<file path="src/rtl/krv_test_monitor_if.sv">
// Test-monitor bundle: program-side stimulus in, pass/fail status out.
interface krv_test_monitor_if #(
   parameter int ADDR_WIDTH = 32,
   parameter int DATA_WIDTH = 32,
   parameter int NUM_END_PC = 2,
   parameter int CNT_WIDTH  = 20
);
   logic                             start;
   logic                             clear;
   logic [ADDR_WIDTH-1:0]            dec_pc;
   logic                             dec_pc_valid;
   logic [NUM_END_PC*ADDR_WIDTH-1:0] end_pc_vec;
   logic [NUM_END_PC-1:0]            end_pc_en;
   logic [DATA_WIDTH-1:0]            result_reg;
   logic [DATA_WIDTH-1:0]            pass_value;
   logic                             test_busy;
   logic                             test_done;
   logic                             test_pass;
   logic                             test_fail;
   logic                             test_timeout;
   logic [2:0]                       hit_idx;
   logic [CNT_WIDTH-1:0]             cycle_cnt;
   logic [ADDR_WIDTH-1:0]            end_pc;
   logic [31:0]                      pc_sig;

   modport master (
      output start, clear, dec_pc, dec_pc_valid,
      output end_pc_vec, end_pc_en, result_reg, pass_value,
      input  test_busy, test_done, test_pass, test_fail,
      input  test_timeout, hit_idx, cycle_cnt, end_pc, pc_sig
   );

   modport slave (
      input  start, clear, dec_pc, dec_pc_valid,
      input  end_pc_vec, end_pc_en, result_reg, pass_value,
      output test_busy, test_done, test_pass, test_fail,
      output test_timeout, hit_idx, cycle_cnt, end_pc, pc_sig
   );
endinterface

</file>
<file path="src/rtl/krv_test_monitor.sv">
// End-of-test pass/fail detector with cycle watchdog for krv_c programs.
// Optional PC signature enabled by defining KRV_TEST_MON_SIG_EN.
module krv_test_monitor #(
   parameter int ADDR_WIDTH     = 32,
   parameter int DATA_WIDTH     = 32,
   parameter int NUM_END_PC     = 2,
   parameter int CNT_WIDTH      = 20,
   parameter int TIMEOUT_CYCLES = 80000,
   parameter int SETTLE_CYCLES  = 1
) (
   input logic            cpu_clk,
   input logic            cpu_rstn,
   krv_test_monitor_if.slave mon
);

   localparam logic [1:0] S_IDLE   = 2'd0;
   localparam logic [1:0] S_RUN    = 2'd1;
   localparam logic [1:0] S_SETTLE = 2'd2;
   localparam logic [1:0] S_DONE   = 2'd3;

   localparam logic [CNT_WIDTH-1:0] CNT_LAST =
      CNT_WIDTH'(TIMEOUT_CYCLES - 1);
   localparam logic [3:0] SETTLE_LOAD = 4'(SETTLE_CYCLES - 1);

   logic [1:0]            state_q, state_d;
   logic [CNT_WIDTH-1:0]  cnt_q, cnt_d;
   logic [3:0]            settle_q, settle_d;
   logic                  match_q;
   logic                  done_q, done_d;
   logic                  pass_q, pass_d;
   logic                  fail_q, fail_d;
   logic                  tmo_q, tmo_d;
   logic [2:0]            idx_q, idx_d;
   logic [ADDR_WIDTH-1:0] endpc_q, endpc_d;

   logic                  match_any;
   logic                  match_now;
   logic [2:0]            hit_sel;
   logic                  hit;

   // Scan high-to-low so the lowest matching slot wins.
   always_comb begin
      match_any = 1'b0;
      hit_sel   = 3'd0;
      for (int i = NUM_END_PC - 1; i >= 0; i--) begin
         if (mon.end_pc_en[i] &&
             mon.dec_pc == mon.end_pc_vec[i*ADDR_WIDTH +: ADDR_WIDTH]) begin
            match_any = 1'b1;
            hit_sel   = 3'(i);
         end
      end
   end

   assign match_now = mon.dec_pc_valid && match_any;
   assign hit       = match_now && !match_q;

`ifdef KRV_TEST_MON_SIG_EN
   logic [31:0] sig_q, sig_d;
   logic [31:0] pc32;

   assign pc32 = 32'(mon.dec_pc);
`endif

   always_comb begin
      state_d  = state_q;
      cnt_d    = cnt_q;
      settle_d = settle_q;
      done_d   = done_q;
      pass_d   = pass_q;
      fail_d   = fail_q;
      tmo_d    = tmo_q;
      idx_d    = idx_q;
      endpc_d  = endpc_q;
`ifdef KRV_TEST_MON_SIG_EN
      sig_d    = sig_q;
`endif
      if (mon.clear) begin
         state_d  = S_IDLE;
         cnt_d    = '0;
         settle_d = '0;
         done_d   = 1'b0;
         pass_d   = 1'b0;
         fail_d   = 1'b0;
         tmo_d    = 1'b0;
         idx_d    = '0;
         endpc_d  = '0;
`ifdef KRV_TEST_MON_SIG_EN
         sig_d    = '0;
`endif
      end else begin
         unique case (state_q)
            S_IDLE: begin
               if (mon.start) begin
                  state_d = S_RUN;
                  cnt_d   = '0;
                  done_d  = 1'b0;
                  pass_d  = 1'b0;
                  fail_d  = 1'b0;
                  tmo_d   = 1'b0;
                  idx_d   = '0;
                  endpc_d = '0;
`ifdef KRV_TEST_MON_SIG_EN
                  sig_d   = '0;
`endif
               end
            end
            S_RUN: begin
`ifdef KRV_TEST_MON_SIG_EN
               if (mon.dec_pc_valid)
                  sig_d = {sig_q[30:0], sig_q[31]} ^ pc32;
`endif
               if (hit) begin
                  state_d  = S_SETTLE;
                  idx_d    = hit_sel;
                  endpc_d  = mon.dec_pc;
                  settle_d = SETTLE_LOAD;
               end else if (cnt_q == CNT_LAST) begin
                  state_d = S_DONE;
                  done_d  = 1'b1;
                  tmo_d   = 1'b1;
               end else begin
                  cnt_d = cnt_q + 1'b1;
               end
            end
            S_SETTLE: begin
               if (settle_q == 4'd0) begin
                  state_d = S_DONE;
                  done_d  = 1'b1;
                  pass_d  = (mon.result_reg == mon.pass_value);
                  fail_d  = (mon.result_reg != mon.pass_value);
               end else begin
                  settle_d = settle_q - 1'b1;
               end
            end
            default: ;
         endcase
      end
   end

   always_ff @(posedge cpu_clk or negedge cpu_rstn) begin
      if (!cpu_rstn) begin
         state_q  <= S_IDLE;
         cnt_q    <= '0;
         settle_q <= '0;
         match_q  <= 1'b0;
         done_q   <= 1'b0;
         pass_q   <= 1'b0;
         fail_q   <= 1'b0;
         tmo_q    <= 1'b0;
         idx_q    <= '0;
         endpc_q  <= '0;
      end else begin
         state_q  <= state_d;
         cnt_q    <= cnt_d;
         settle_q <= settle_d;
         match_q  <= match_now;
         done_q   <= done_d;
         pass_q   <= pass_d;
         fail_q   <= fail_d;
         tmo_q    <= tmo_d;
         idx_q    <= idx_d;
         endpc_q  <= endpc_d;
      end
   end

`ifdef KRV_TEST_MON_SIG_EN
   always_ff @(posedge cpu_clk or negedge cpu_rstn) begin
      if (!cpu_rstn) sig_q <= '0;
      else           sig_q <= sig_d;
   end

   assign mon.pc_sig = sig_q;
`else
   assign mon.pc_sig = 32'd0;
`endif

   assign mon.test_busy    = (state_q == S_RUN) || (state_q == S_SETTLE);
   assign mon.test_done    = done_q;
   assign mon.test_pass    = pass_q;
   assign mon.test_fail    = fail_q;
   assign mon.test_timeout = tmo_q;
   assign mon.hit_idx      = idx_q;
   assign mon.cycle_cnt    = cnt_q;
   assign mon.end_pc       = endpc_q;

endmodule

</file>
<file path="src/flat_wrapper.sv">
// flat-port wrapper written by rule: the top's interface ports become plain ports
module krv_test_monitor_flat 
#(
   parameter int ADDR_WIDTH     = 32,
   parameter int DATA_WIDTH     = 32,
   parameter int NUM_END_PC     = 2,
   parameter int CNT_WIDTH      = 20,
   parameter int TIMEOUT_CYCLES = 80000,
   parameter int SETTLE_CYCLES  = 1
)
  (cpu_clk, cpu_rstn, mon_start, mon_clear, mon_dec_pc, mon_dec_pc_valid, mon_end_pc_vec, mon_end_pc_en, mon_result_reg, mon_pass_value, mon_test_busy, mon_test_done, mon_test_pass, mon_test_fail, mon_test_timeout, mon_hit_idx, mon_cycle_cnt, mon_end_pc, mon_pc_sig);
  krv_test_monitor_if #(.ADDR_WIDTH(ADDR_WIDTH), .DATA_WIDTH(DATA_WIDTH), .NUM_END_PC(NUM_END_PC), .CNT_WIDTH(CNT_WIDTH)) mon_i ();
  input logic cpu_clk;
  input logic cpu_rstn;
  input wire logic [$bits(mon_i.start)-1:0] mon_start;
  input wire logic [$bits(mon_i.clear)-1:0] mon_clear;
  input wire logic [$bits(mon_i.dec_pc)-1:0] mon_dec_pc;
  input wire logic [$bits(mon_i.dec_pc_valid)-1:0] mon_dec_pc_valid;
  input wire logic [$bits(mon_i.end_pc_vec)-1:0] mon_end_pc_vec;
  input wire logic [$bits(mon_i.end_pc_en)-1:0] mon_end_pc_en;
  input wire logic [$bits(mon_i.result_reg)-1:0] mon_result_reg;
  input wire logic [$bits(mon_i.pass_value)-1:0] mon_pass_value;
  output wire logic [$bits(mon_i.test_busy)-1:0] mon_test_busy;
  output wire logic [$bits(mon_i.test_done)-1:0] mon_test_done;
  output wire logic [$bits(mon_i.test_pass)-1:0] mon_test_pass;
  output wire logic [$bits(mon_i.test_fail)-1:0] mon_test_fail;
  output wire logic [$bits(mon_i.test_timeout)-1:0] mon_test_timeout;
  output wire logic [$bits(mon_i.hit_idx)-1:0] mon_hit_idx;
  output wire logic [$bits(mon_i.cycle_cnt)-1:0] mon_cycle_cnt;
  output wire logic [$bits(mon_i.end_pc)-1:0] mon_end_pc;
  output wire logic [$bits(mon_i.pc_sig)-1:0] mon_pc_sig;
  assign mon_i.start = mon_start;
  assign mon_i.clear = mon_clear;
  assign mon_i.dec_pc = mon_dec_pc;
  assign mon_i.dec_pc_valid = mon_dec_pc_valid;
  assign mon_i.end_pc_vec = mon_end_pc_vec;
  assign mon_i.end_pc_en = mon_end_pc_en;
  assign mon_i.result_reg = mon_result_reg;
  assign mon_i.pass_value = mon_pass_value;
  assign mon_test_busy = mon_i.test_busy;
  assign mon_test_done = mon_i.test_done;
  assign mon_test_pass = mon_i.test_pass;
  assign mon_test_fail = mon_i.test_fail;
  assign mon_test_timeout = mon_i.test_timeout;
  assign mon_hit_idx = mon_i.hit_idx;
  assign mon_cycle_cnt = mon_i.cycle_cnt;
  assign mon_end_pc = mon_i.end_pc;
  assign mon_pc_sig = mon_i.pc_sig;
  krv_test_monitor #(.ADDR_WIDTH(ADDR_WIDTH), .DATA_WIDTH(DATA_WIDTH), .NUM_END_PC(NUM_END_PC), .CNT_WIDTH(CNT_WIDTH), .TIMEOUT_CYCLES(TIMEOUT_CYCLES), .SETTLE_CYCLES(SETTLE_CYCLES)) u_core (.cpu_clk(cpu_clk), .cpu_rstn(cpu_rstn), .mon(mon_i));
endmodule
</file>
<file path="config.mk">
export PLATFORM = ihp-sg13g2
export DESIGN_NAME = krv_test_monitor_flat
export DESIGN_NICKNAME = d
export VERILOG_FILES = /design/src/rtl/krv_test_monitor_if.sv /design/src/rtl/krv_test_monitor.sv /design/src/flat_wrapper.sv
export SDC_FILE = /design/constraint.sdc
export NUM_CORES = 1
export LEC_CHECK = 0
export BUFFER_PORTS_ARGS = -buffer_cell sg13g2_buf_4
export CAP_MARGIN = 20
export CORE_MARGIN = 20
export CORE_UTILIZATION = 49
export DETAILED_ROUTE_END_ITERATION = 8
export GPL_TIMING_DRIVEN = 1
export PLACE_DENSITY = 0.89
export RECOVER_POWER = 25
export SETUP_SLACK_MARGIN = 0.2
export SYNTH_ARGS = -nofsm -noshare
export SYNTH_HDL_FRONTEND = slang
export SYNTH_SLANG_ARGS = --single-unit
export TNS_END_PERCENT = 20
</file>
<file path="constraint.sdc">
create_clock -name cpu_clk -period 1.8 [get_ports cpu_clk]
set_clock_uncertainty 0.1 [all_clocks]
set_input_delay 0 -clock cpu_clk [delete_from_list [all_inputs] [get_ports cpu_clk]]
set_output_delay 0 -clock cpu_clk [all_outputs]
set_load 0.01 [all_outputs]
</file>
==> run summary, run 1 <==
max_slew headroom -> 0.8774
Skew-Pair Late Insertion Delay -> 0.33 ns
Max Cap Viol -> 0
Inserted Clock Buffers -> 17
mean routed wirelength per cell -> 30.84 um
Slowest cell on crit path -> and4_2
area grow syn2layout -> 57.62%
wl on Metal2 -> 14280 um
worst path bufs/invs -> 2
Final Max Slew Viols -> 0
CP endpoint kind -> flip-flop
iteration count of the initial detailed-routing pass -> 5
main combinational cell family by area after synthesis -> simple AND/OR/NAND/NOR gates
GRT Total Usage -> 0.1299
IO Count -> 259
setup TNS -> 0 ns
Starting Density -> 0.5109
hold path cells -> 7
H-tree Lvls -> 4
crit path max fanout -> 4
max-fanout violation count -> 1
register clock-pin slew on the reported worst setup and hold paths -> 0.03 ns
Slew @ Worst Pin -> 0.3075 ns
vias in the first global route -> 5391
post-DP HPWL -> 22180 um
post-synthesis mux area share -> 0.004394
Pwr Total -> 3.738 mW
cell taking the most area after synthesis -> dfrbpq_1
Cell variety after synth -> 34
Max Freq -> 0.6133 GHz
Reg2Reg Depth -> 9
ranking of synthesized cells by area -> dfrbpq_1 (38%), xnor2_1 (9.8%), xor2_1 (6.2%)
initial antenna violation count -> 0
DIE WIDTH -> 169.8 um
yosys warns -> 1
Simple-Gate Fraction of Synth Area -> 0.2614
Iter 0 DRT Violations -> 378
Die ar. -> 28840 um2
Cells after Synth -> 567
RSZ-0062 raised after global routing -> true
post-synthesis compound-gate area fraction -> 0.09664
Slowest Stage Delay on Critical Path -> 0.20 ns
CP cell instances -> and4_2 -> and4_2 -> buf_1 -> and4_1 -> nand3_1 -> nand4_1 -> buf_1 -> o21ai_1 -> a21oi_1
vias per cell -> 5.782
share of cells above drive strength 1 -> 0.2661
family with the most delay on the worst path -> simple AND/OR/NAND/NOR gates
Leak -> 328.6 nW
WL Metal3 -> 12810 um
I/O Buffers -> 224
failing checks -> negative hold slack, max-fanout violations
root buf cell -> buf_4
critical path class -> flip-flop to flip-flop
DRT antenna net count -> 0
Pwr Density -> 287.1 nW/um2
Taps Inserted -> 0
CTS tree -> done
flops & latches, synth -> 64
Synth top area share -> 0.3796
XOR/XNOR Fraction of Synth Area -> 0.1599
WP depth -> 9
CTS sink cnt -> 64
largest net degree at the start of global routing -> 17
Core Region -> 16170 um2
Routed WL -> 28280 um
via count -> 5302
GRT overflow -> 0
Critical Path AT -> 1.71 ns
nets -> 1071
final hold violations -> 1
WHS -> -0.002292 ns
Final period util -> 0.9058
Cell Rows -> 33
Highest Signal Layer -> Metal4
Seq/Total Area, Yosys -> 0.3796
Top FF cell, synth -> dfrbpq_1
critical path launch point type -> flip-flop
Final Setup Violations -> 0
routed wl Metal4 -> 1186 um
Mapped Area -> 8259 um2
Ant. Diodes -> 0
Die H -> 169.8 um
status -> finished with violations
Worst Path Required -> 1.88 ns
syn_area_per_cell -> 14.57 um2
CTS max path bufs -> 2
drt drc -> 0
Peak VDD IR -> 8.995 mV
Final GP Congestion -> 0.6428
post-route minimum period -> 1.630 ns
hold crit path type -> primary input to flip-flop
first-pass GRT wire length -> 41170 um
## power breakdown
part / switching [mW] / internal [mW]
clock: 0.437 / 0.762
sequential: 0.00227 / 1.93
combinational: 0.263 / 0.344
total: 0.702 / 3.03
## synthesized netlist by cell type, types with 3 or more instances
master     n
a21o_1     3
a21oi_1   16
a21oi_2    4
a22oi_1    4
and2_1     5
and4_1     4
buf_1     42
buf_2      8
buf_4      3
buf_8      6
dfrbpq_1  64
inv_1     44
nand2_1   47
nand2b_1  24
nand3_1   17
nand4_1   42
nor2_1    20
nor2b_1    5
nor3_1    12
nor4_1    19
o21ai_1   55
or3_1     16
xnor2_1   56
xor2_1    35
## timing repair
action                                  CTS  global route
hold buffers                             51             0
setup buffers                             8            21
endpoints found under the hold margin    55             0
cloned                                    0             0
endpoints found under the setup margin   46            47
pin swaps                                 2             3
gates resized for setup                   7            10
## final cells by class
class,count,area (um2)
tie cells,34,246.8
flip-flops and latches,64,3143
multi-input cells,399,4333
fillers,603,3148
repair buffers,344,4556
inverters,44,239.5
clock buffers,32,500.8
## cells by family after synthesis
group / after synthesis
AO/OA/AOI/OAI: 83
XOR/XNOR: 91
buffers and inverters: 103
flip-flops: 64
multiplexers: 2
other: 1
AND/OR/NAND/NOR: 223
## sequential cells by signal, indices dropped and copies added (netlist names), 2 cells and up
signal and flops:
u_core.settle_q 4, u_core.state_q 2, u_core.mon.end_pc 32, u_core.mon.cycle_cnt 20
## routing by layer
layer | global-route usage | up-vias
Metal3 | 0.2047 | 220
Metal5 | 0 | -
Metal1 | - | 2611
Metal2 | 0.3243 | 2471
Metal4 | 0.005424 | 0
## cell usage in the layout, fill, tap and decap left out, types with 5 or more instances in the layout
cell / instances
buf_2: 6
buf_4: 203
nand2_1: 47
nor2_1: 20
nor2b_1: 5
dlygate4sd2_1: 12
a21oi_1: 16
dfrbpq_1: 60
inv_1: 44
o21ai_1: 55
nand2b_1: 24
nand3_1: 17
nand4_1: 42
tielo: 34
buf_8: 18
dlygate4sd3_1: 51
nor4_1: 18
buf_1: 86
nor3_1: 11
xnor2_1: 56
or3_1: 16
and2_1: 5
xor2_1: 35
## final timing paths
check / from / endpoint / slack (ns)
setup / recovery: u_core.mon.cycle_cnt[0]$_DFFE_PN0P_ / u_core.mon.cycle_cnt[7]$_DFFE_PN0P_ / 0.17
hold / removal: mon_pass_value[11] / u_core.mon.test_pass$_DFFE_PN0P_ / -0.002
setup reg to reg: u_core.mon.cycle_cnt[0]$_DFFE_PN0P_ / u_core.mon.cycle_cnt[7]$_DFFE_PN0P_ / 0.17
hold reg to reg: u_core.mon.test_timeout$_DFFE_PN0P_ / u_core.mon.test_timeout$_DFFE_PN0P_ / 0.19
max in group asynchronous: cpu_rstn / u_core.mon.cycle_cnt[18]$_DFFE_PN0P_ / 0.78
min in group asynchronous: cpu_rstn / u_core.mon.end_pc[11]$_DFFE_PN0P_ / 0.24
## worst min-delay path, stage by stage
cell and delay [ns]:
buf_4 0.06, xor2_1 0.07, nor4_1 0.06, nand4_1 0.05, nor2_1 0.05, a22oi_1 0.07
nor2_1 0.04
## metrics by stage
step | setup WS, ns | utilization | cells | area (um2)
finish | 0.1696 | 0.8053 | 917 | 13020
global route | 0.1149 | 0.8053 | 917 | 13020
CTS | 0.1892 | 0.7992 | 896 | 12920
detailed placement | 0.06460 | 0.7123 | 805 | 11520
global placement | 0.09359 | 0.7123 | 805 | 11520
floorplan | 0.1917 | - | 600 | 8504
Power figures use the tool's default switching activity.
==> run 2: changes to the inputs <==
Settings changed: PLACE_DENSITY 0.89 to default, PLACE_DENSITY_LB_ADDON from default to 0.12, RECOVER_POWER 25 to 100.
==> run 2 against run 1 <==
Effect of this change:
- the run ends with max-fanout violations unresolved
- fmax decreased by 2.6%
- flip-flop and latch count unchanged
- sequential share of layout area down 1.1 points
- register-to-register slack gained 0.05 ns
- combinational power increased by 18%
- total power is 3.0% higher
- first-iteration DRC count is 6.9% higher
- via count increased by 7.6%
- worst hold slack gained 0.036 ns
- sequential power about the same
- routed wire length rose by 7.1%
- non-clock buffer count rose by 44
- critical path type is now primary input to flip-flop
==> run summary, run 2 (synthesis results as in run 1) <==
via count -> 5706
r2r startpoint -> u_core.mon.cycle_cnt[2]$_DFFE_PN0P_
CP cell instances -> dlygate4sd3_1 -> buf_4 -> xnor2_1 -> nand4_1 -> nor4_2 -> nand4_1 -> buf_1 -> nand2_2 -> buf_1 -> buf_8 -> nand2_1 -> o21ai_1
WHS -> 0.03415 ns
Peak VDD IR -> 18.77 mV
failing checks -> max-fanout violations
setup TNS -> 0 ns
vias in the first global route -> 5611
GRT overflow -> 0
Iter 0 DRT Violations -> 404
fill cell count -> 564
max FFs per register -> 32
mean routed wirelength per cell -> 31.59 um
Final period util -> 0.9301
Skew-Pair Late Insertion Delay -> 0.34 ns
crit path max fanout -> 8
CTS max path bufs -> 2
register clock-pin slew on the reported worst setup and hold paths -> 0.04 ns
Routed WL -> 30290 um
CTS tree -> done
IO Count -> 259
critical path launch point type -> primary input
Starting Density -> 0.5109
Slew @ Worst Pin -> 0.2562 ns
GRT Total Usage -> 0.1376
hold crit path type -> primary input to flip-flop
Core Region -> 16170 um2
commonest non-fill, non-tap cell in the layout -> buf_4
CTS sink cnt -> 64
Worst Path Required -> 1.91 ns
status -> finished with violations
final hold violations -> 0
Max Freq -> 0.5973 GHz
share of cells above drive strength 1 -> 0.2315
first-pass GRT wire length -> 42900 um
RSZ-0062 raised after global routing -> true
I/O Buffers -> 224
Final GP Congestion -> 0.6397
Max Cap Viol -> 0
Pwr Density -> 282.1 nW/um2
critical path class -> primary input to flip-flop
Final Max Slew Viols -> 0
vias per cell -> 5.950
Slowest Stage Delay on Critical Path -> 0.35 ns
CP startpoint -> mon_dec_pc[19]
area grow syn2layout -> 65.25%
DIE WIDTH -> 169.8 um
Inserted Clock Buffers -> 17
post-route minimum period -> 1.674 ns
H-tree Lvls -> 4
CP endpoint kind -> flip-flop
initial antenna violation count -> 0
max_slew headroom -> 0.8978
Leak -> 295.0 nW
Critical Path AT -> 1.78 ns
post-DP HPWL -> 21530 um
max-fanout violation count -> 1
Slowest cell on crit path -> dlygate4sd3_1
DRT antenna net count -> 0
Hold Crit Start -> mon_pass_value[9]
Ant. Diodes -> 0
Cell Rows -> 33
root buf cell -> buf_4
drt drc -> 0
Die H -> 169.8 um
Final Setup Violations -> 0
iteration count of the initial detailed-routing pass -> 4
largest net degree at the start of global routing -> 17
nets -> 1115
leading cell types in the layout, fill and taps excluded -> buf_4 (170), buf_1 (106), dlygate4sd3_1 (92)
Taps Inserted -> 0
Die ar. -> 28840 um2
==> run 2: final cells by class <==
type / count / area (um2) / share of cell area
tie cells: 34 / 246.8 / 0.01808
inverters: 44 / 239.5 / 0.01755
multi-input cells: 399 / 4407 / 0.3229
repair buffers: 388 / 5124 / 0.3754
flip-flops and latches: 64 / 3144 / 0.2304
clock buffers: 30 / 486.3 / 0.03563
==> run 2: where the power goes <==
part	internal [mW]	switching (mW)
clock	0.750	0.453
combinational	0.423	0.290
sequential	1.93	0.00347
total	3.10	0.747
==> run 2: critical path: cells and delay by family <==
family	cells	cell delay (ns)
buffers and inverters	5	0.87
XOR/XNOR	1	0.13
AO/OA/AOI/OAI	1	0.04
AND/OR/NAND/NOR	5	0.74
==> run 2: repair_timing <==
item / CTS / global route
resized for setup: 8 / 30
hold buffers: 92 / 1
hold endpoints to repair: 50 / 1
setup buffers: 10 / 22
pin swaps: 4 / 26
endpoints found under the setup margin: 36 / 47
==> run 2: path summary, 6_finish.rpt <==
kind,cells after the start,slack (ns),end
min in group asynchronous,2,0.21,u_core.mon.end_pc[30]$_DFFE_PN0P_
min reg2reg,2,0.19,u_core.mon.test_timeout$_DFFE_PN0P_
min,7,0.03,u_core.mon.test_pass$_DFFE_PN0P_
max,12,0.13,u_core.mon.end_pc[18]$_DFFE_PN0P_
max in group asynchronous,4,0.78,u_core.match_q$_DFF_PN0_
max reg2reg,8,0.22,u_core.mon.cycle_cnt[17]$_DFFE_PN0P_
==> run 2: per-layer routing <==
layer   wire length (um)  track usage
Metal4              2488      0.02552
Metal5                14            0
Metal2             15820       0.3607
Metal3             11980       0.1886
==> run 2: metrics by stage <==
stage	instance area (um2)	std cells	worst slack [ns]	total power [mW]	util
final	13650	959	0.1259	3.850	0.8442
after global routing	13650	959	0.06955	3.962	0.8442
after CTS	13580	936	0.1845	3.804	0.8400
after detailed placement	11490	804	0.08303	2.459	0.7104
after global placement	11490	804	0.09319	2.446	0.7104
after floorplan	8504	600	0.1917	2.169	-
==> run 3: changes to the inputs <==
Settings changed: CORE_ASPECT_RATIO from default to 0.8.
==> run 3 against run 2 <==
Effect of this change:
- the flow still finishes with violations (max-fanout violations)
- register-to-register slack worse by 0.04 ns
- sequential share of layout area is 1.3 points higher
- combinational power fell by 20%
- flip-flop and latch count stayed put
- via count is 8.2% lower
- first-iteration DRC count down 8.9%
- cell count is 6.0% lower
- critical path depth unchanged
- clock-buffer cell count is 2 higher
- fmax rose by 1.6%
- design area down 5.4%
==> run summary, run 3 (synthesis results as in run 1) <==
status -> finished with violations
failing checks -> max-fanout violations
CTS tree -> done
vias in the first global route -> 5092
register clock-pin slew on the reported worst setup and hold paths -> 0.03 ns
crit path max fanout -> 7
IO Count -> 259
Pwr Density -> 346.1 nW/um2
Ant. Diodes -> 0
Starting Density -> 0.5024
GRT Total Usage -> 0.1235
Final Max Slew Viols -> 0
Die ar. -> 28910 um2
Placed Cells incl. Taps -> 803
leading cell types in the layout, fill and taps excluded -> buf_4 (165), buf_1 (112), dfrbpq_1 (61)
Die H -> 156.1 um
mean routed wirelength per cell -> 30.25 um
Cell Rows -> 30
commonest non-fill, non-tap cell in the layout -> buf_4
GRT overflow -> 0
iteration count of the initial detailed-routing pass -> 5
Skew-Pair Late Insertion Delay -> 0.29 ns
largest net degree at the start of global routing -> 17
Core Region -> 16440 um2
Critical Path AT -> 1.71 ns
CTS sink cnt -> 64
area grow syn2layout -> 56.39%
CTS max path bufs -> 2
Final GP Congestion -> 0.6165
Final period util -> 0.9151
I/O Buffers -> 224
Inserted Clock Buffers -> 17
root buf cell -> buf_8
share of cells above drive strength 1 -> 0.2198
Max Freq -> 0.6071 GHz
Peak VDD IR -> 9.247 mV
setup TNS -> 0 ns
critical path class -> primary input to flip-flop
Final Setup Violations -> 0
DIE WIDTH -> 185.2 um
RSZ-0062 raised after global routing -> true
Taps Inserted -> 0
post-route minimum period -> 1.647 ns
routed wl Metal4 -> 1492 um
CP endpoint kind -> flip-flop
critical path launch point type -> primary input
final instance count without filler cells -> 901
first-pass GRT wire length -> 38890 um
Iter 0 DRT Violations -> 368
max_slew headroom -> 0.8909
wl on Metal2 -> 13060 um
nets -> 1055
WL Metal3 -> 12690 um
Highest Signal Layer -> Metal5
Leak -> 339.0 nW
Slew @ Worst Pin -> 0.2736 ns
Routed WL -> 27260 um
drt drc -> 0
max FFs per register -> 32
max-fanout violation count -> 1
H-tree Lvls -> 4
DRT antenna net count -> 0
post-DP HPWL -> 21780 um
Max Cap Viol -> 0
initial antenna violation count -> 0
Worst Path Required -> 1.87 ns
hold crit path type -> primary input to flip-flop
final hold violations -> 0
vias per cell -> 5.814
via count -> 5238
-- run 3: cell types whose count changed in the layout (fill, tap and decap cells not counted), sizes merged --
cell | before | now
buf | 300 | 297
dlygate4sd2 | 26 | 24
dlygate4sd3 | 92 | 39
-- run 3: critical path, cell delays in order --
cell	delay, ns
dlygate4sd3_1	0.37
buf_4	0.11
xnor2_1	0.10
nand4_1	0.15
nor4_1	0.19
nand4_1	0.14
buf_1	0.13
nand2_1	0.07
buf_8	0.11
buf_1	0.16
nand2_1	0.13
o21ai_1	0.05
-- run 3: report_power, final --
group / total (mW) / switching [mW] / internal, mW
Clock: 1.96 / 0.542 / 1.42
Combinational: 0.574 / 0.251 / 0.323
Sequential: 1.93 / 0.00202 / 1.93
Total: 4.47 / 0.795 / 3.68
-- run 3: per-layer routing --
metal / global-route usage / vias to the layer above
Metal1: - / 2580
Metal4: 0.006640 / 4
Metal2: 0.3006 / 2436
Metal3: 0.1991 / 218
Metal5: 0 / -
-- run 3: metrics by stage --
step                        util  power [mW]  hold slack (ns)  cell area [um2]  setup WS [ns]
after global placement    0.6991       2.444          0.07215            11490        0.07587
after CTS                 0.7966       4.458        0.0001044            13090         0.1900
after floorplan                -       2.169         -0.01018             8504         0.1917
final                     0.7858       4.471          0.02854            12920         0.1529
after global routing      0.7858       4.582          0.01536            12920        0.05436
after detailed placement  0.6991       2.453          0.07375            11490        0.05059
-- run 3: worst paths after layout --
kind | from | to | slack (ns) | depth (start not counted)
max reg2reg | u_core.mon.cycle_cnt[3]$_DFFE_PN0P_ | u_core.mon.cycle_cnt[3]$_DFFE_PN0P_ | 0.18 | 9
max | mon_dec_pc[25] | u_core.mon.end_pc[24]$_DFFE_PN0P_ | 0.15 | 12
min in group asynchronous | cpu_rstn | u_core.mon.cycle_cnt[13]$_DFFE_PN0P_ | 0.27 | 2
max in group asynchronous | cpu_rstn | u_core.match_q$_DFF_PN0_ | 0.51 | 5
min | mon_pass_value[14] | u_core.mon.test_pass$_DFFE_PN0P_ | 0.03 | 7
min reg2reg | u_core.mon.test_done$_DFFE_PN0P_ | u_core.mon.test_done$_DFFE_PN0P_ | 0.19 | 2
-- run 3: area by class of cell --
type | instances | area [um2]
timing repair buffer | 328 | 4126
tie | 34 | 246.8
sequential | 64 | 3141
multi-input combinational | 399 | 4306
inverter | 44 | 239.5
clock buffer | 32 | 858.2
fill | 675 | 3522
-- run 3: timing repair --
action / CTS / global route
gates resized for setup: 2 / 12
hold buffers: 39 / 0
setup endpoints to repair: 38 / 53
hold endpoints to repair: 49 / 0
pin swaps: 6 / 13
setup buffers: 14 / 13
